### config.mk
export PLATFORM = ihp-sg13g2
export DESIGN_NAME = byte_arbiter
export DESIGN_NICKNAME = d
export VERILOG_FILES = /design/src/rtl/byte_arbiter.sv
export SDC_FILE = /design/constraint.sdc
export NUM_CORES = 1
export LEC_CHECK = 0
export BUFFER_PORTS_ARGS = -buffer_cell sg13g2_buf_2
export CELL_PAD_IN_SITES_DETAIL_PLACEMENT = 0
export CELL_PAD_IN_SITES_GLOBAL_PLACEMENT = 1
export CORE_ASPECT_RATIO = 1.2
export CORE_UTILIZATION = 23
export CTS_CLUSTER_SIZE = 6
export DETAILED_ROUTE_END_ITERATION = 6
export PLACE_DENSITY = 0.86
export REMOVE_ABC_BUFFERS = 1
export SYNTH_ARGS = -nofsm -noshare
export SYNTH_HDL_FRONTEND = slang
export SYNTH_SLANG_ARGS = --single-unit
### constraint.sdc
create_clock -name clk_i -period 1.6 [get_ports clk_i]
set_input_delay 0.32 -clock clk_i [delete_from_list [all_inputs] [get_ports clk_i]]
set_output_delay 0.32 -clock clk_i [all_outputs]
set_load 0.005 [all_outputs]
### src/rtl/byte_arbiter.sv
// byte_arbiter: N-to-1 round-robin arbiter for the byte-masked memory port.
// Several initiators share one memory target. The grant is pinned to the
// current initiator while the memory holds, and read data is routed back
// to the initiator whose request was accepted in the previous cycle.
//
// Handshake: an initiator presents a request by raising useEnable_i and
// keeps every request field stable while useHold_o is high. The request is
// accepted in the first cycle where useEnable_i=1 and useHold_o=0. On the
// memory side the request is accepted when memEnable_o=1 and memHold_i=0.
// Read data returns exactly one cycle after accept, flagged by
// useReadValid_o. Writes produce no return.
module byte_arbiter #(
    parameter int USERS     = 2,
    parameter int DATA_BYTE = 4,
    parameter int ADDR_SIZE = 32
) (
    input  logic                                  clk_i,
    input  logic                                  rst_i,
    input  logic [USERS-1:0]                      useEnable_i,
    input  logic [USERS-1:0]                      useIsWrite_i,
    input  logic [USERS-1:0][DATA_BYTE-1:0]       useWriteMask_i,
    input  logic [USERS-1:0][ADDR_SIZE-1:0]       useAddr_i,
    input  logic [USERS-1:0][DATA_BYTE*8-1:0]     useWriteData_i,
    output logic [USERS-1:0][DATA_BYTE*8-1:0]     useReadData_o,
    output logic [USERS-1:0]                      useReadValid_o,
    output logic [USERS-1:0]                      useHold_o,
    output logic                                  memEnable_o,
    output logic                                  memIsWrite_o,
    output logic [DATA_BYTE-1:0]                  memWriteMask_o,
    output logic [ADDR_SIZE-1:0]                  memAddr_o,
    output logic [DATA_BYTE*8-1:0]                memWriteData_o,
    input  logic [DATA_BYTE*8-1:0]                memReadData_i,
    input  logic                                  memHold_i
);

    // Width of the grant index; at least one bit even for a single user.
    localparam int IDX_W = (USERS > 1) ? $clog2(USERS) : 1;
    localparam logic [IDX_W:0]   USERS_EXT = (IDX_W+1)'(USERS);
    localparam logic [IDX_W-1:0] LAST_IDX  = IDX_W'(USERS - 1);

    // Arbitration state.
    logic [IDX_W-1:0] prio_r;     // first initiator searched on a fresh arbitration
    logic             lock_r;     // grant pinned because memory is holding
    logic [IDX_W-1:0] lockIdx_r;  // initiator the grant is pinned to
    logic             rdValid_r;  // read return due this cycle
    logic [IDX_W-1:0] rdOwner_r;  // initiator that owns the read return

    logic [IDX_W-1:0] grant;
    logic [IDX_W-1:0] grant_next;
    logic [IDX_W:0]   cand;
    logic             found;
    logic             any_req;
    logic             accept;

    assign any_req    = |useEnable_i;
    assign accept     = any_req && !memHold_i;
    assign grant_next = (grant == LAST_IDX) ? '0 : grant + IDX_W'(1);

    // Grant select: a live lock wins; otherwise rotate from prio_r. A lock whose
    // owner dropped enable is ignored so a misbehaving initiator cannot stall others.
    always_comb begin
        grant = '0;
        found = 1'b0;
        cand  = '0;
        if (lock_r && useEnable_i[lockIdx_r]) begin
            grant = lockIdx_r;
        end else begin
            for (int k = 0; k < USERS; k++) begin
                cand = {1'b0, prio_r} + (IDX_W+1)'(k);
                if (cand >= USERS_EXT) begin
                    cand = cand - USERS_EXT;
                end
                if (!found && useEnable_i[cand[IDX_W-1:0]]) begin
                    grant = cand[IDX_W-1:0];
                    found = 1'b1;
                end
            end
        end
    end

    // Forward the granted initiator's request; the memory bus is all zero when idle.
    always_comb begin
        memEnable_o    = any_req;
        memIsWrite_o   = 1'b0;
        memWriteMask_o = '0;
        memAddr_o      = '0;
        memWriteData_o = '0;
        if (any_req) begin
            memIsWrite_o   = useIsWrite_i[grant];
            memWriteMask_o = useWriteMask_i[grant];
            memAddr_o      = useAddr_i[grant];
            memWriteData_o = useWriteData_i[grant];
        end
    end

    // Every requester except the granted one (when memory is not stalling) is held.
    always_comb begin
        useHold_o = '0;
        for (int i = 0; i < USERS; i++) begin
            useHold_o[i] = useEnable_i[i] && !((grant == IDX_W'(i)) && !memHold_i);
        end
    end

    // Steer the memory read data to the owner of the pending return only.
    always_comb begin
        useReadValid_o = '0;
        useReadData_o  = '0;
        for (int i = 0; i < USERS; i++) begin
            useReadValid_o[i] = rdValid_r && (rdOwner_r == IDX_W'(i));
            if (useReadValid_o[i]) begin
                useReadData_o[i] = memReadData_i;
            end
        end
    end

    // Advance priority on accept, pin the grant on a stall, track read returns.
    always_ff @(posedge clk_i or negedge rst_i) begin
        if (!rst_i) begin
            prio_r    <= '0;
            lock_r    <= 1'b0;
            lockIdx_r <= '0;
            rdValid_r <= 1'b0;
            rdOwner_r <= '0;
        end else if (accept) begin
            prio_r    <= grant_next;
            lock_r    <= 1'b0;
            rdValid_r <= !memIsWrite_o;
            rdOwner_r <= grant;
        end else if (any_req) begin
            lock_r    <= 1'b1;
            lockIdx_r <= grant;
            rdValid_r <= 1'b0;
        end else begin
            lock_r    <= 1'b0;
            rdValid_r <= 1'b0;
        end
    end

endmodule

==> metrics.txt, run 1 <==
Routed WL per cell 24.7 microns; Slew Viols, Final 0; syn_area_per_cell 9.51 sq um; yosys warns 1; worst r2r src lock_r; Nets 932; highest clock rate 0.670 GHz; Synth Cell Area 3940 sq um; vias in the first global route 3678; pwr/cell area 165 nW/um^2; CTS tree built; worst path cell trace mux2_1 -> buf_1 -> buf_1 -> buf_2 -> a21o_1 -> o21ai_1 -> buf_2; clock skew 0.000475 ns; unrepaired setup endpoints after global routing false; Buffers on Ports 312; Crit path largest cell delay 0.18 ns; Unique masters post-synth 16; All-Layer GR Usage 8.63%; antenna viol nets, final 0; vias per inst 4.74; H-tree Lvls 1; outcome completed; reg-to-reg endpoint rdValid_r; Initial Util 23.6%; post-route core utilization 41.3%; Iter 0 DRT Violations 191; Worst-path clk slew 0.02 ns; DP Worst Slack 0.141 ns; WHS Path Cells 2; area delta synth->final 74.8%; CP max-delay cell mux2_1; FF+latch count, synth 5; TritonCTS Buffers 3; worst-path fanout max 8; Leakage 648 nW; dpl hpwl 17.1 mm; DR vias 3586; worst setup margin 0.107 ns; I/O pin count 313; Fin. Hold Viols 0; critical path class reg -> out; max-cap violations 0; Worst Path Required 1.28 ns; Sink Count 5; worst IR drop on VDD 4.23 mV; drt first pass iters 4; fin crit share 93.3%; CP endpoint kind output pin; GR Overflow Total 0; Data arrival, critical path 1.17 ns; Gate Count Post-Synth 414; die area 27500 sq um; hold path endpoint lockIdx_r; die span in y 178 microns; final setup fails 0; worst reg2reg setup slack 0.59 ns; CTS Root Cell buf_8; Hold Startpoint lockIdx_r; slew margin rel. 91.9%; post-layout min period 1.49 ns; ANT cells 0; largest net degree at the start of global routing 9; Post-CTS Setup Inserts 0; worst-case reg-to-reg path depth 5; Hold Path Class reg -> reg; Residual DRC 0; pins over their fanout limit 0; first-pass GRT wire length 27.0 mm; Clk Latency, worst-skew pair 0.12 ns; width of the die 154 microns; critical path launch point type register; tap cells 0; core area 16600 sq um; final wirelength 18.7 mm; share of cells above drive strength 1 43.1%; CTS max path bufs 2; initial antenna violation count 0; num rows 37; Worst Max-Slew Pin Slew 0.202 ns; routability cong. 0.647; part of the Yosys area used for sequential elements 6.22%
per-layer routing:
layer | global-route usage (%) | vias up | wire, microns
Metal1 | - | 1972 | -
Metal2 | 20.5 | 1582 | 9370
Metal3 | 14.7 | 32 | 9130
Metal4 | 0 | 0 | 155
Metal5 | 0 | - | 0
worst max-delay path: cells and delay by family (launching register included):
family / cells / cell delay, ns
AOI/OAI and AO/OA: 2 / 0.18
buffers and inverters: 4 / 0.51
DFF: 1 / 0.17
muxes: 1 / 0.18
placed cells by master (no fill, tap or decap), drive strengths merged:
master  count
buf       383
o21ai      75
inv        73
nand2      72
a21o       70
and2       67
dfrbpq      5
nor2b       3
nand2b      3
a21oi       2
or2         1
mux2        1
nor2        1
metrics by stage:
step | hold slack [ns] | instance area, sq um | cells | setup TNS, ns | power [mW]
floorplan | 0.270 | 3440 | 372 | -122.25 | 0.468
CTS | 0.300 | 6880 | 756 | 0 | 1.14
finish | 0.304 | 6880 | 756 | 0 | 1.14
detailed placement | 0.299 | 6810 | 752 | 0 | 0.954
global route | 0.322 | 6880 | 756 | 0 | 1.23
global placement | 0.282 | 6810 | 752 | 0 | 0.940
Yosys cell counts:
cell type	number	area [sq um]
or2_1	1	9.07
nand2b_1	3	27.2
nand2_1	72	523
buf_4	1	14.5
and2_1	67	608
inv_1	72	392
buf_1	21	152
nor2b_1	3	27.2
buf_2	10	90.7
dfrbpq_1	5	245
nor2_1	1	7.26
a21o_1	70	889
a21oi_1	2	18.1
buf_8	10	236
o21ai_1	75	680
mux2_1	1	18.1
cell families (layout without fill, tap and decap cells):
| family | after synthesis | count (layout) | synth area share (%) |
|---|---|---|---|
| multiplexers | 1 | 1 | 0.461 |
| AO/OA/AOI/OAI | 147 | 147 | 40.3 |
| AND/OR/NAND/NOR | 147 | 147 | 30.5 |
| buffers and inverters | 114 | 456 | 22.5 |
| flip-flops | 5 | 5 | 6.22 |
layout make-up:
type | count | area, sq um
repair buffers | 380 | 3360
clock buffers | 3 | 70.8
inverters | 72 | 392
clock inverters | 1 | 5.44
fillers | 1147 | 9770
flip-flops and latches | 5 | 245
multi-input cells | 295 | 2810
power by group:
group	switching (mW)	internal (mW)
Clock	0.0458	0.139
Sequential	0.00541	0.186
Combinational	0.369	0.393
Total	0.420	0.718
sequential cells by signal, summed over array words and instances, names as in the netlist:
name / count
lockIdx_r: 1
lock_r: 1
prio_r: 1
rdOwner_r: 1
rdValid_r: 1
timing repair:
item,in CTS,in global routing
gates resized for setup,0,1
setup endpoints to repair,0,8
hold buffers,0,0
worst max-delay path by stage:
stage                     cells after the start            from                  to  slack (ns)
after floorplan                               3          lock_r        memAddr_o[0]       -1.75
after global placement                        7  useEnable_i[1]       memAddr_o[19]        0.19
after detailed placement                      7  useEnable_i[1]        memAddr_o[1]        0.14
after CTS                                     7          lock_r  memWriteData_o[13]        0.04
after global routing                          7          lock_r       memAddr_o[18]       0.007
final                                         7          lock_r       memAddr_o[29]        0.11
Note: power is estimated with default switching activity, not from simulation.
==> run 2, diff against run 1 <==
--- a/config.mk
+++ b/config.mk
@@ -12,6 +12,7 @@
 export CORE_UTILIZATION = 23
 export CTS_CLUSTER_SIZE = 6
 export DETAILED_ROUTE_END_ITERATION = 6
+export GPL_TIMING_DRIVEN = 0
 export PLACE_DENSITY = 0.86
 export REMOVE_ABC_BUFFERS = 1
 export SYNTH_ARGS = -nofsm -noshare
==> metrics.txt, run 2 (same netlist as run 1, synthesis figures left out) <==
vias per inst 4.82; drt first pass iters 4; num rows 37; share of cells above drive strength 1 44.1%; Leakage 649 nW; slew margin rel. 93.4%; Routed WL per cell 25.5 microns; fin crit share 95.3%; pwr/cell area 167 nW/um^2; Residual DRC 0; post-layout min period 1.53 ns; die span in y 178 microns; final setup fails 0; GR Overflow Total 0; Nets 929; Clk Latency, worst-skew pair 0.12 ns; CTS Root Cell buf_8; Initial Util 23.6%; vias in the first global route 3616; initial antenna violation count 0; core area 16600 sq um; critical path launch point type input port; Final Power 1.16 mW; highest clock rate 0.656 GHz; die area 27500 sq um; Worst Path Required 1.28 ns; max-cap violations 0; CTS tree built; Setup TNS 0 ns; Slew Viols, Final 0; CTS max path bufs 2; final wirelength 19.2 mm; Worst Max-Slew Pin Slew 0.166 ns; fillers 1122; Sink Count 5; most frequent cells in the layout 319 x buf_2, 75 x o21ai_1, 72 x inv_1, 72 x nand2_1, 70 x a21o_1; unrepaired setup endpoints after global routing true; All-Layer GR Usage 8.82%; DR vias 3631; ANT cells 0; critical path class in -> out; first-pass GRT wire length 27.4 mm; Buffers on Ports 312; CP endpoint kind output pin; worst IR drop on VDD 7.76 mV; largest net degree at the start of global routing 9; clock skew 0.000690 ns; Iter 0 DRT Violations 207; Fin. Hold Viols 0; commonest non-fill, non-tap cell in the layout buf_2; Hold Path Class reg -> reg; routability cong. 0.621; CP max-delay cell buf_4; dpl hpwl 17.2 mm; Crit path top cell by count buf_2; pins over their fanout limit 0; area delta synth->final 75.9%; TritonCTS Buffers 3; width of the die 154 microns; I/O pin count 313; post-route core utilization 41.6%; Worst-path clk slew 0.02 ns; antenna viol nets, final 0; Data arrival, critical path 1.21 ns; H-tree Lvls 1; worst path cell trace buf_4 -> buf_8 -> inv_2 -> o21ai_1 -> buf_2 -> buf_2 -> buf_4 -> o21ai_1 -> buf_2; worst-path fanout max 8; DP Worst Slack -0.623 ns; worst setup margin 0.0749 ns; Crit path largest cell delay 0.14 ns; tap cells 0; outcome completed
[run 2: cell types whose count changed in the layout (fill, tap and decap cells not counted)]
cell | previous run | this run
buf_2 | 321 | 319
inv_2 | 0 | 1
mux2_1 | 1 | 0
buf_8 | 4 | 6
buf_1 | 57 | 50
inv_1 | 73 | 72
mux2_2 | 0 | 1
buf_4 | 1 | 5
[run 2: repair_timing]
action                     in CTS  in global routing
gates resized for setup        19                 10
setup endpoints to repair      69                 62
hold buffers                    0                  0
cloned                          0                  0
pin swaps                       1                  1
setup buffers                   3                  2
[run 2: layer usage]
layer / wire (microns) / vias to the layer above / global-route usage [%]
Metal5: 0 / - / 0
Metal4: 336 / 0 / 0
Metal3: 9250 / 57 / 14.7
Metal2: 9620 / 1605 / 21.3
Metal1: - / 1969 / -
[run 2: final cells by class]
class | instances | area, sq um | area share, %
clock inverters | 1 | 5.44 | 0.0786
flip-flops and latches | 5 | 245 | 3.54
inverters | 72 | 394 | 5.69
multi-input cells | 295 | 2810 | 40.6
repair buffers | 377 | 3400 | 49.1
clock buffers | 3 | 70.8 | 1.02
[run 2: worst max-delay path: cells and delay by family]
kind | cells | cell delay, ns
AO/OA/AOI/OAI | 2 | 0.20
buffers and inverters | 7 | 0.68
[run 2: path summary, 6_finish.rpt]
| check | slack [ns] | from | end | depth (start not counted) |
|---|---|---|---|---|
| worst max-delay path | 0.07 | useEnable_i[0] | memAddr_o[16] | 9 |
| worst min-delay path | 0.29 | lockIdx_r | lockIdx_r | 2 |
| worst max register to register | 0.62 | lock_r | prio_r | 5 |
| worst min register to register | 0.29 | lockIdx_r | lockIdx_r | 2 |
| max in group asynchronous | 1.16 | rst_i | lock_r | 1 |
| min in group asynchronous | 0.42 | rst_i | rdValid_r | 1 |
[run 2: through the flow]
step	std cells	instance area [sq um]	hold WS, ns
3_5_place_dp	749	6750	0.284
4_1_cts	752	6890	0.289
5_1_grt	753	6920	0.322
3_3_place_gp	684	6270	0.282
2_1_floorplan	372	3440	0.270
6_report	753	6920	0.289
[run 2: power by group]
| part | internal [mW] | total, mW | switching [mW] |
|---|---|---|---|
| clock | 0.139 | 0.182 | 0.0427 |
| combinational | 0.405 | 0.785 | 0.380 |
| sequential | 0.186 | 0.191 | 0.00497 |
| total | 0.730 | 1.16 | 0.428 |
==> run 3, diff against run 2 <==
--- a/config.mk
+++ b/config.mk
@@ -13,6 +13,7 @@
 export CTS_CLUSTER_SIZE = 6
 export DETAILED_ROUTE_END_ITERATION = 6
 export GPL_TIMING_DRIVEN = 0
+export MAX_ROUTING_LAYER = Metal4
 export PLACE_DENSITY = 0.86
 export REMOVE_ABC_BUFFERS = 1
 export SYNTH_ARGS = -nofsm -noshare
==> constraint.sdc (replaced) <==
create_clock -name clk_i -period 1.85 [get_ports clk_i]
set_input_delay 0.37 -clock clk_i [delete_from_list [all_inputs] [get_ports clk_i]]
set_output_delay 0.37 -clock clk_i [all_outputs]
set_load 0.005 [all_outputs]
==> metrics.txt, run 3 (same netlist as run 1, synthesis figures left out) <==
All-Layer GR Usage 12.3%; CTS Root Cell buf_8; clock share of power 16.1%; vias per inst 4.83; global route hottest layer Metal2; die area 27500 sq um; share of cells above drive strength 1 43.2%; max-cap violations 0; Final Power 981 uW; pwr/cell area 143 nW/um^2; Sink Count 5; routability cong. 0.787; Nets 926; tap cells 0; fin crit share 93.2%; critical path class in -> out; Hold Path Class reg -> reg; area delta synth->final 73.6%; Psw 364 uW; most frequent cells in the layout 318 x buf_2, 75 x o21ai_1, 72 x inv_1, 72 x nand2_1, 70 x a21o_1; Setup TNS 0 ns; ANT cells 0; clock skew 0.000951 ns; I/O pin count 313; Buffers on Ports 312; CTS max path bufs 2; GR Overflow Total 0; num rows 37; initial antenna violation count 0; TritonCTS Buffers 3; core area 16600 sq um; Worst-path clk slew 0.02 ns; Data arrival, critical path 1.35 ns; commonest non-fill, non-tap cell in the layout buf_2; final wirelength 19.1 mm; Clk Latency, worst-skew pair 0.12 ns; Initial Util 23.6%; Placed Area 6750 sq um; DR vias 3620; worst IR drop on VDD 6.72 mV; Crit path largest cell delay 0.17 ns; Worst Path Required 1.48 ns; final setup fails 0; vias in the first global route 3657; post-route core utilization 41.1%; delay-heaviest family, CP buffers and inverters; critical path launch point type input port; Iter 0 DRT Violations 191; first-pass GRT wire length 27.5 mm; CP endpoint kind output pin; largest net degree at the start of global routing 9; antenna viol nets, final 0; Residual DRC 0; dpl hpwl 17.2 mm; register share of total power 16.8%; worst-path fanout max 8; Metal2 usage 21.4%; tightest hold margin 0.287 ns; width of the die 154 microns; switch share 37.1%; Routed WL per cell 25.4 microns; H-tree Lvls 1; drt first pass iters 4; total buffers and inverters traversed by the critical path 7; CTS tree built; outcome completed; Gate power share 67.1%; Internal 616 uW; worst path cell trace buf_2 -> buf_8 -> inv_2 -> o21ai_1 -> buf_1 -> buf_1 -> buf_2 -> o21ai_1 -> buf_2; die span in y 178 microns; GR Util Metal4 0%; pins over their fanout limit 0; finished layout cell area 6840 sq um; Leakage 653 nW; Worst Max-Slew Pin Slew 0.179 ns; slew margin rel. 92.9%; hold_buf cts 0; highest clock rate 0.580 GHz; Fin. Hold Viols 0; post-layout min period 1.72 ns; CP max-delay cell buf_2; Metal3 Use GR 14.7%; Crit path top cell by count buf_2; unrepaired setup endpoints after global routing false; Slew Viols, Final 0
## run 3: worst paths after layout
check                                    start            end  slack (ns)  cells after the start
min in group asynchronous                rst_i      rdValid_r        0.47                      1
worst max register to register          lock_r      lockIdx_r        0.84                      5
worst max-delay path            useEnable_i[0]  memAddr_o[16]        0.13                      9
max in group asynchronous                rst_i         lock_r        1.36                      1
worst min register to register       lockIdx_r      lockIdx_r        0.29                      2
worst min-delay path                 lockIdx_r      lockIdx_r        0.29                      2
## run 3: through the flow
step | cells | setup WS, ns
floorplan | 372 | -1.55
global placement | 684 | -3.16
detailed placement | 749 | -0.473
CTS | 753 | 0.0133
global route | 750 | 0.00522
finish | 750 | 0.125
## run 3: area by class of cell
| type | count | area, sq um |
|---|---|---|
| multi-input combinational | 295 | 2810 |
| clock buffer | 3 | 70.8 |
| inverter | 72 | 394 |
| timing repair buffer | 374 | 3310 |
| fill | 1125 | 9810 |
| sequential | 5 | 245 |
| clock inverter | 1 | 5.44 |
## run 3: what timing repair did
action | 4_1_cts | 5_1_grt
endpoints found under the setup margin | 69 | 59
pin swaps | 1 | 0
hold endpoints to repair | 0 | 0
cloned | 0 | 0
gates resized for setup | 9 | 3
setup buffers | 2 | 0
## run 3: tightest hold or removal path, stage by stage, from the launching register on
cell	delay (ns)
dfrbpq_1	0.17
o21ai_1	0.04
o21ai_1	0.04
## run 3: metal layers
layer	wire length (microns)	up-vias
Metal5	0	-
Metal1	-	1965
Metal2	9540	1597
Metal4	311	0
Metal3	9200	58
## run 3: power groups by stage
stage / Combinational, mW / Clock [mW] / Sequential [mW]
2_1_floorplan: 0.240 / 0 / 0.165
3_3_place_gp: 0.612 / 0 / 0.166
3_5_place_dp: 0.657 / 0 / 0.166
4_1_cts: 0.665 / 0.159 / 0.165
5_1_grt: 0.730 / 0.167 / 0.167
6_report: 0.658 / 0.158 / 0.165
